### src/rtl/uart_tx_arb_pkg.sv
// Shared state encoding, tag prefix and round-robin helper for the UART TX arbiter.
package uart_tx_arb_pkg;

    typedef enum logic [1:0] {
        IDLE      = 2'd0,
        ISSUE     = 2'd1,
        WAIT_ACK  = 2'd2,
        WAIT_DONE = 2'd3
    } arb_state_t;

    typedef logic [2:0] src_idx_t;

    localparam logic [3:0] TAG_PREFIX = 4'hA;

    function automatic src_idx_t rr_next(input src_idx_t idx, input int num_src);
        if (int'(idx) >= num_src - 1) return '0;
        return idx + 3'd1;
    endfunction

endpackage

### src/rtl/uart_tx_arbiter_rr_picker.sv
// Round-robin picker: holds the priority pointer and selects the first valid
// source at or after it, wrapping modulo NUM_SRC.
module rr_picker
    import uart_tx_arb_pkg::*;
#(
    parameter int NUM_SRC = 2
) (
    input  logic               clk,
    input  logic               rst,
    input  logic [NUM_SRC-1:0] src_valid,
    input  logic               advance,
    input  src_idx_t           owner_idx,
    output logic [NUM_SRC-1:0] pick,
    output src_idx_t           pick_idx
);

    src_idx_t ptr;
    int       pos;
    logic     found;

    always_ff @(posedge clk or negedge rst) begin
        if (!rst) begin
            ptr <= '0;
        end else if (advance) begin
            ptr <= rr_next(owner_idx, NUM_SRC);
        end
    end

    always_comb begin
        pick     = '0;
        pick_idx = '0;
        found    = 1'b0;
        pos      = 0;
        for (int k = 0; k < NUM_SRC; k++) begin
            pos = int'(ptr) + k;
            if (pos >= NUM_SRC) pos = pos - NUM_SRC;
            for (int i = 0; i < NUM_SRC; i++) begin
                if (!found && pos == i && src_valid[i]) begin
                    found    = 1'b1;
                    pick[i]  = 1'b1;
                    pick_idx = src_idx_t'(i);
                end
            end
        end
    end

endmodule

### src/rtl/uart_tx_arbiter.sv
// Packet-locked round-robin arbiter sharing one UART transmitter between sources.
// Define UART_TX_ARB_TAG_EN to prefix every granted packet with a source tag byte.
//
// state     | meaning
// IDLE      | no owner; grant the next valid source in round-robin order
// ISSUE     | owner holds the link; send its byte (or the tag) once UART is free
// WAIT_ACK  | byte strobed; waiting for is_transmitting to rise or ACK timeout
// WAIT_DONE | UART busy with the byte; waiting for it to finish
module uart_tx_arbiter
    import uart_tx_arb_pkg::*;
#(
    parameter int NUM_SRC     = 2,
    parameter int ACK_TIMEOUT = 4,
    parameter int PKT_TIMEOUT = 1024
) (
    input  logic                 clk,
    input  logic                 rst,
    input  logic [NUM_SRC-1:0]   src_valid,
    input  logic [8*NUM_SRC-1:0] src_data,
    input  logic [NUM_SRC-1:0]   src_last,
    output logic [NUM_SRC-1:0]   src_ack,
    input  logic                 is_transmitting,
    output logic [7:0]           tx_byte,
    output logic                 transmit,
    output logic [NUM_SRC-1:0]   grant,
    output logic                 pkt_abort
);

    localparam int ACK_W  = $clog2(ACK_TIMEOUT + 1);
    localparam int IDLE_W = $clog2(PKT_TIMEOUT + 1);
    localparam logic [ACK_W-1:0]  ACK_LAST  = ACK_W'(ACK_TIMEOUT - 1);
    localparam logic [IDLE_W-1:0] IDLE_LAST = IDLE_W'(PKT_TIMEOUT - 1);

    arb_state_t          state;
    src_idx_t            gidx;
    logic                last_q;
    logic [ACK_W-1:0]    ack_cnt;
    logic [IDLE_W-1:0]   idle_cnt;
    logic [NUM_SRC-1:0]  pick;
    src_idx_t            pick_idx;
    logic                owner_valid;
    logic                owner_last;
    logic [7:0]          owner_data;
    logic                byte_done;
    logic                abort_hit;
    logic                advance;
    logic                tag_busy;

`ifdef UART_TX_ARB_TAG_EN
    logic tag_pending;
    assign tag_busy = tag_pending;
`else
    assign tag_busy = 1'b0;
`endif

    assign owner_valid = |(src_valid & grant);
    assign owner_last  = |(src_last & grant);

    always_comb begin
        owner_data = '0;
        for (int i = 0; i < NUM_SRC; i++) begin
            if (grant[i]) owner_data = owner_data | src_data[8*i +: 8];
        end
    end

    // An ACK timeout is treated exactly like a completed byte.
    assign byte_done = !is_transmitting &&
                       ((state == WAIT_DONE) || (state == WAIT_ACK && ack_cnt == ACK_LAST));
    assign abort_hit = (state == ISSUE) && !tag_busy && !owner_valid && (idle_cnt == IDLE_LAST);
    assign advance   = (byte_done && last_q) || abort_hit;

    rr_picker #(.NUM_SRC(NUM_SRC)) u_picker (
        .clk       (clk),
        .rst       (rst),
        .src_valid (src_valid),
        .advance   (advance),
        .owner_idx (gidx),
        .pick      (pick),
        .pick_idx  (pick_idx)
    );

    always_ff @(posedge clk or negedge rst) begin
        if (!rst) begin
            state     <= IDLE;
            gidx      <= '0;
            last_q    <= 1'b0;
            ack_cnt   <= '0;
            idle_cnt  <= '0;
            tx_byte   <= '0;
            transmit  <= 1'b0;
            src_ack   <= '0;
            grant     <= '0;
            pkt_abort <= 1'b0;
`ifdef UART_TX_ARB_TAG_EN
            tag_pending <= 1'b0;
`endif
        end else begin
            transmit  <= 1'b0;
            src_ack   <= '0;
            pkt_abort <= 1'b0;
            case (state)
                IDLE: begin
                    if (|src_valid) begin
                        grant    <= pick;
                        gidx     <= pick_idx;
                        idle_cnt <= '0;
                        state    <= ISSUE;
`ifdef UART_TX_ARB_TAG_EN
                        tag_pending <= 1'b1;
`endif
                    end
                end
                ISSUE: begin
`ifdef UART_TX_ARB_TAG_EN
                    if (tag_pending) begin
                        if (!is_transmitting) begin
                            tx_byte     <= {TAG_PREFIX, 1'b0, gidx};
                            transmit    <= 1'b1;
                            last_q      <= 1'b0;
                            tag_pending <= 1'b0;
                            ack_cnt     <= '0;
                            state       <= WAIT_ACK;
                        end
                    end else
`endif
                    if (abort_hit) begin
                        pkt_abort <= 1'b1;
                        grant     <= '0;
                        idle_cnt  <= '0;
                        state     <= IDLE;
                    end else if (!owner_valid) begin
                        idle_cnt <= idle_cnt + IDLE_W'(1);
                    end else if (!is_transmitting) begin
                        tx_byte  <= owner_data;
                        transmit <= 1'b1;
                        src_ack  <= grant;
                        last_q   <= owner_last;
                        idle_cnt <= '0;
                        ack_cnt  <= '0;
                        state    <= WAIT_ACK;
                    end
                end
                WAIT_ACK, WAIT_DONE: begin
                    if (byte_done) begin
                        if (last_q) begin
                            grant <= '0;
                            state <= IDLE;
                        end else begin
                            state <= ISSUE;
                        end
                    end else if (state == WAIT_ACK) begin
                        if (is_transmitting) state <= WAIT_DONE;
                        else                 ack_cnt <= ack_cnt + ACK_W'(1);
                    end
                end
                default: state <= IDLE;
            endcase
        end
    end

endmodule

### config.mk
export PLATFORM = asap7
export DESIGN_NAME = uart_tx_arbiter
export DESIGN_NICKNAME = d
export VERILOG_FILES = /design/src/rtl/uart_tx_arb_pkg.sv /design/src/rtl/uart_tx_arbiter_rr_picker.sv /design/src/rtl/uart_tx_arbiter.sv
export SDC_FILE = /design/constraint.sdc
export NUM_CORES = 1
export LEC_CHECK = 0
export BUFFER_PORTS_ARGS = -buffer_cell BUFx2_ASAP7_75t_R
export CAP_MARGIN = 20
export CORE_MARGIN = 1.5
export CORE_UTILIZATION = 30
export CORNER = BC
export DETAILED_ROUTE_END_ITERATION = 12
export HOLD_SLACK_MARGIN = 5.0
export PLACE_DENSITY = 0.56
export SLEW_MARGIN = 20
export SYNTH_ARGS = -nofsm -noshare
export SYNTH_HDL_FRONTEND = slang
export SYNTH_HIERARCHICAL = 1
export SYNTH_MINIMUM_KEEP_SIZE = 0
export SYNTH_SLANG_ARGS = --single-unit
export TNS_END_PERCENT = 20
### constraint.sdc
# times in ps, capacitances in fF
create_clock -name clk -period 260 [get_ports clk]
set_input_delay 26 -clock clk [delete_from_list [all_inputs] [get_ports clk]]
set_output_delay 26 -clock clk [all_outputs]
set_load 2 [all_outputs]
==> results of run 1 <==
through the flow:
step,util,area (sq um)
floorplan,-,29.17
detailed placement,0.3716,33.56
finish,0.3803,34.35
global placement,0.3716,33.56
global route,0.3803,34.35
CTS,0.3803,34.35
cell type report:
type | count | area (sq um) | area share
tie cells | 37 | 1.618 | 0.04711
multi-input cells | 115 | 12.26 | 0.3570
repair buffers | 42 | 3.149 | 0.09168
clock buffers | 8 | 0.7873 | 0.02292
inverters | 28 | 1.225 | 0.03565
flip-flops and latches | 35 | 13.27 | 0.3862
well taps | 70 | 2.041 | 0.05942
worst min-delay path by stage:
stage                  from            to  cells after the start
6_report                rst    ack_cnt[2]                      1
3_3_place_gp   idle_cnt[10]  idle_cnt[10]                      2
4_1_cts                 rst    ack_cnt[2]                      1
2_1_floorplan           rst    ack_cnt[0]                      0
3_5_place_dp   idle_cnt[10]  idle_cnt[10]                      2
5_1_grt                 rst    ack_cnt[2]                      1
registers in the layout, indices dropped and copies added (netlist names):
register / count
state: 2
u_picker/ptr: 1
grant: 2
src_ack: 2
transmit: 1
idle_cnt: 11
gidx: 3
ack_cnt: 3
last_q: 1
pkt_abort: 1
tx_byte: 8
routing by layer:
layer,GRT usage,share of wire,vias up
M1,-,-,768
M6,0,0,0
M5,0.01389,0.043,0
M4,0.01498,0.078,29
M7,0,0,-
M3,0.06856,0.45,95
M2,0.09548,0.43,1084
worst max-delay path, delay by kind of cell (launching register included):
kind / cells / cell delay [ps]
compound gates: 1 / 32
simple gates: 4 / 136
flops: 1 / 57
layout by cell type, fill, tap and decap left out:
master       instances
AND4x1               1
NAND3x1              1
OA211x2              4
OA22x2               1
AOI21x1              4
OR4x2                1
BUFx2               42
TIELOx1              2
AOI22x1              1
TIEHIx1             35
OR3x1                9
OAI21x1             10
AO221x1              9
OR5x2                1
OA21x2              11
AO21x2               1
OA33x2               1
INVx1               28
NAND2x1              6
AND5x1               2
AO22x1               1
NOR3x1               2
AND3x1               8
AND3x2               1
BUFx3                6
AOI211x1             2
OR2x2                6
DFFASRHQNx1         35
AO21x1              11
OR4x1                4
XNOR2x2              2
NOR2x1               9
BUFx8                2
AND2x2               6
cells by family after synthesis:
kind of cell,Yosys count
AND/OR/NAND/NOR,57
XOR/XNOR,2
AO/OA/AOI/OAI,56
flip-flops,35
buffers and inverters,38
other,3
where the power goes:
part / internal [uW] / total (uW) / leakage (uW) / switching, uW
logic: 9.97 / 25.9 / 0.0130 / 15.9
clock network: 65.2 / 131 / 0.000565 / 65.6
registers: 130 / 132 / 0.00377 / 2.38
==> results.md, run 1 <==
* Wire length on M2 at 222 microns
* Vias at 1976
* Worst setup margin at 29.71 ps
* Die Width at 12.61 microns
* Cells after Synth at roughly 190
* GRT overflow at 0
* Most frequent cell after synthesis: DFFASRHQNx1
* Worst rel slew slack at 0.6322
* Worst-path clk slew at around 23 ps
* I/O pin count at 37
* Die ar. at 158.9 sq um
* DP HPWL at ~390 microns
* Worst EP arrival at roughly 260 ps
* Status: complete, no violations
* Die extent in y at 12.61 microns
* Post-synth top cells: 35 x DFFASRHQNx1, 28 x INVx1, 11 x AO21x1, 11 x OA21x2, 10 x OAI21x1
* Cell Chain, Critical Path: OR5x2, OR4x2, AND3x2, OR2x2, OA211x2
* Routed len/inst at 1.540 microns
* Post-synthesis adder-cell area fraction at 0
* MaxCap Viol Count at 0
* H-tree levels at 2
* M4 WL at 40 microns
* Synth Register Bits at 35
* YS warnings at 33
* Worst R2R Start: idle_cnt[0]
* Critical Path Sink: idle_cnt[5]
* Synthesized area at between 20 and 30 sq um
* FF-to-FF setup slack at 30 ps
* Syn Area/Cell at approximately 0.14 sq um
* Reg2reg path depth at 5
* Reg2Reg Capture Point: idle_cnt[5]
* Nets at 287
* Largest net degree at the start of global routing at 36
* XOR/XNOR Fraction of Synth Area at 0.01159
* Initial Util at 0.3065
* Total track usage at 0.03912
* Worst-margin pin slew at 117.7 ps
* Tmin final at 230.3 ps
* M3 WL at 230 microns
* Count of antenna diodes in the layout at 0
* Number of distinct library cells after synthesis at 33
* Port bufs at 36
* First-pass DRT Iterations at 4
* Setup Viol. Count Final at 0
* Max Fclk at ~4.3 GHz
* Worst-path fanout max at 10
* Peak supply drop at 2.579 mV
* Setup TNS at 0 ps
* Fill cells at 474
* Total Power at 289.0 uW
* Worst Setup SP: idle_cnt[0]
* WHS at 3.305 ps
* Largest area contributor in the netlist: DFFASRHQNx1
* Critical path class: reg2reg
* Final Hold Fails at 0
* Root buf cell: BUFx2
* CTS tree: built
* Fin Clk Skew at 2.780 ps
* CP max stage cell: DFFASRHQNx1
* Vias in the first global route at 1772
* Worst path max stage delay at 57 ps
* DR vias/cell at 5.899
* Largest family of logic cells by synthesized area: compound AO/OA/AOI/OAI gates
* Residual DRC at 0
* First-pass GRT wire length at approximately 820 microns
* CTS Hold Bufs at 0
* Complex-gate fraction of the synthesized area at 0.2354
* Post-synth top area share at 0.4792
* Worst-Skew Late Latency at 38 ps
* Post-route clock period utilization at 0.8857
* Finished Layout Cells at 335
* HP Class: in2async
* Rows at 35
* Post-synthesis sequential area ratio at 0.4792
* Initial DRC Count at between 70 and 80
* Simple-gate share of the synthesized area at 0.1959
* WL final at around 520 microns
* Ratio of cells with drive above 1 in the final layout at 0.3208
* Final Max Tran Viols at 0
* Placed insts at around 330
* Post-synth top flop: DFFASRHQNx1
* Synth async-reset ratio at 1.000
* CTS buffer count at 5
* Largest cells by area after synthesis: DFFASRHQNx1 48%, AO221x1 4.7%, INVx1 4.4%
* RSZ-0062 raised after global routing: no
* Core box area at between 90 and 100 sq um
* PD cells at 8413 mW/mm^2
* Post-cts resize count at 0
* CTS max path bufs at 2
* Place WS at 33.44 ps
* CTS Sinks at 35
* Routed Antenna Nets at 0
* RePlAce Congestion at 0.5366
* Layout overhead on the synthesized area at 24.07%
* Post-CTS setup repair buffer count at 0
* CP required at 294 ps
* Static leakage at 0.01732 uW
* Crit. End Element: flip-flop
* Setup crit start kind: flip-flop
Power figures use the tool's default switching activity.
==> inputs of run 2 (changes only) <==
--- a/config.mk
+++ b/config.mk
@@ -7,13 +7,12 @@
 export LEC_CHECK = 0
 export BUFFER_PORTS_ARGS = -buffer_cell BUFx2_ASAP7_75t_R
 export CAP_MARGIN = 20
-export CORE_MARGIN = 1.5
+export CORE_MARGIN = 1
 export CORE_UTILIZATION = 30
 export CORNER = BC
 export DETAILED_ROUTE_END_ITERATION = 12
 export HOLD_SLACK_MARGIN = 5.0
 export PLACE_DENSITY = 0.56
-export SLEW_MARGIN = 20
 export SYNTH_ARGS = -nofsm -noshare
 export SYNTH_HDL_FRONTEND = slang
 export SYNTH_HIERARCHICAL = 1
==> run 2 against run 1 <==
Sequential share of layout area about the same. Clock power increased by 6%. Cell count decreased by 0.30%. Routed wire length decreased by 2.7%. Power increased by 3.1%. Non-clock buffer count decreased by 1. Via count decreased by 0.30%. Critical endpoint unchanged.
==> results.md, run 2 (synthesis results as in run 1) <==
* Static leakage at 0.01718 uW (-0.78%)
* Grt M4 use at 0.02010 (+0.005120)
* I/O pin count at 37 (unchanged)
* Initial DRC Count at 58 (-25%)
* CTS tree: built
* GRT busiest layer: M2
* Die ar. at 134.7 sq um (-15%)
* WHS at 9.309 ps (+6.005 ps)
* RSZ-0062 raised after global routing: no
* CP required at 294 ps (about the same)
* Initial Util at 0.3065 (unchanged)
* Count of antenna diodes in the layout at 0 (unchanged)
* First-pass DRT Iterations at 4 (unchanged)
* Residual DRC at 0 (unchanged)
* Die extent in y at 11.61 microns (-7.9%)
* Reg power frac at 0.445 (-0.013)
* H-tree levels at 2 (unchanged)
* Most common cell after layout, fill and taps aside: BUFx2
* Max FFs per register at 11 (unchanged)
* Reg2Reg Capture Point: idle_cnt[5]
* DR vias/cell at 5.898 (about the same)
* Total track usage at 0.04654 (+0.007414)
* Die Width at 11.61 microns (-7.9%)
* RePlAce Congestion at 0.5386 (+0.37%)
* Root buf cell: BUFx2
* Final Max Tran Viols at 0 (unchanged)
* CTS Sinks at 35 (unchanged)
* CTS buffer count at 5 (unchanged)
* Worst Setup SP: idle_cnt[0]
* Port bufs at 36 (unchanged)
* Status: complete, no violations
* Core box area at 90.32 sq um (unchanged)
* CTS max path bufs at 2 (unchanged)
* WL final at 502 microns (-2.7%)
* Largest net degree at the start of global routing at 36 (unchanged)
* Nets at 286 (-0.35%)
* Ratio of cells with drive above 1 in the final layout at 0.3182 (-0.002573)
* Placed instance area at 33.39 sq um (-0.52%)
* GRT overflow at 0 (unchanged)
* CP max stage cell: DFFASRHQNx1
* M2 Use GR at 0.1103 (+0.01481)
* Worst-Skew Late Latency at 38 ps (about the same)
* Grt M3 use at 0.08546 (+0.01690)
* Cell Chain, Critical Path: OR5x2, OR4x2, AND3x2, OR2x2, OA211x2
* Worst path max stage delay at 57 ps (about the same)
* Worst-margin pin slew at 120.6 ps (+2.926 ps)
* Setup TNS at 0 ps (unchanged)
* Tmin final at 232.0 ps (+1.672 ps)
* Max Fclk at 4.311 GHz (-0.72%)
* Biggest regs: idle_cnt x11, tx_byte x8
* MaxCap Viol Count at 0 (unchanged)
* Switching Fraction at 0.2905 (+0.0003871)
* Setup crit start kind: flip-flop
* FF-to-FF setup slack at 28 ps (-2 ps)
* Hold depth at 3
* NetSw at 86.53 uW (+3.2%)
* Worst EP arrival at 266 ps (about the same)
* Fin Clk Skew at 3.675 ps (+0.8955 ps)
* Layout Cell Area excl Fill at 34.31 sq um (-0.13%)
* Total Power at 297.9 uW (+3.1%)
* Critical path class: reg2reg
* Post-route clock period utilization at 0.8922 (+0.006429)
* PD cells at 8682 mW/mm^2 (+3.2%)
* Layout overhead on the synthesized area at 23.91%
* Worst-path clk slew at 24 ps (about the same)
* Final Hold Fails at 0 (unchanged)
* DP HPWL at 384.3 microns (-2.6%)
* Routed Antenna Nets at 0 (unchanged)
* Worst rel slew slack at 0.6230 (-0.009143)
* Part of the power in combinational logic at 0.088 (about the same)
* Power Internal at 211.3 uW (+3.0%)
* Peak supply drop at 2.168 mV (-16%)
* Crit. End Element: flip-flop
* Largest Register: idle_cnt
* Setup Viol. Count Final at 0 (unchanged)
* Vias in the first global route at 1783 (+0.62%)
* Critical Path Sink: idle_cnt[5]
* Worst setup margin at 28.04 ps (-1.672 ps)
* First-pass GRT wire length at 822 microns (unchanged)
* Reg2reg path depth at 5 (unchanged)
* Post-CTS setup repair buffer count at 0 (unchanged)
* Place WS at 33.90 ps (+0.4665 ps)
* Routed len/inst at 1.503 microns (-2.4%)
* Clock share of power at 0.467 (+0.015)
* Vias at 1970 (-0.30%)
* Worst R2R Start: idle_cnt[0]
* Worst-path fanout max at 10 (unchanged)
* HP Class: in2reg
* Commonest non-fill, non-tap cells in the layout: 42 x BUFx2, 35 x DFFASRHQNx1, 35 x TIEHIx1
* Rows at 35 (unchanged)
run 2: cell types whose count changed in the layout (fill, tap and decap cells not counted):
cell    before  now
BUFx12       0    1
BUFx3        6    4
INVx3        0    1
BUFx8        2    1
run 2: per-layer routing:
metal,up-vias,wire length (microns),part of all wire
M1,766,-,-
M2,1068,202,0.40
M3,108,230,0.46
M4,28,53,0.11
M5,0,17,0.034
M6,0,0,0
M7,-,0,0
run 2: how the worst min path moves through the flow:
stage	from	to
final	is_transmitting	ack_cnt[0]
after CTS	is_transmitting	ack_cnt[0]
after detailed placement	idle_cnt[10]	idle_cnt[10]
after floorplan	rst	ack_cnt[0]
after global routing	is_transmitting	ack_cnt[0]
after global placement	idle_cnt[10]	idle_cnt[10]
run 2: area by class of cell:
cell class	count	area [sq um]
inverter	28	1.225
sequential	35	13.27
tie	37	1.618
timing repair buffer	41	3.047
clock inverter	1	0.07290
clock buffer	7	0.7727
multi-input combinational	115	12.26
fill	478	56.02
tap	70	2.041
run 2: worst max-delay path: cells and delay by family (launching register included):
kind	cells	cell delay [ps]
AND/OR/NAND/NOR	4	135
flip-flops	1	57
AO/OA/AOI/OAI	1	32
run 2: repair_timing:
action | in CTS | in global routing
resized for setup | 0 | 0
hold buffers | 1 | 0
hold endpoints to repair | 1 | 0
setup endpoints to repair | 0 | 0
run 2: power groups by stage:
stage	Sequential, uW	Combinational, uW	Clock, uW
2_1_floorplan	136	13.7	0
3_3_place_gp	137	25.8	0
3_5_place_dp	137	25.9	0
4_1_cts	132	26.2	143
5_1_grt	133	28.1	149
6_report	132	26.3	139
run 2: through the flow:
| step | utilization | std cells |
|---|---|---|
| 6_report | 0.3798 | 334 |
| 2_1_floorplan | - | 225 |
| 5_1_grt | 0.3798 | 334 |
| 3_3_place_gp | 0.3697 | 325 |
| 3_5_place_dp | 0.3697 | 325 |
| 4_1_cts | 0.3798 | 334 |
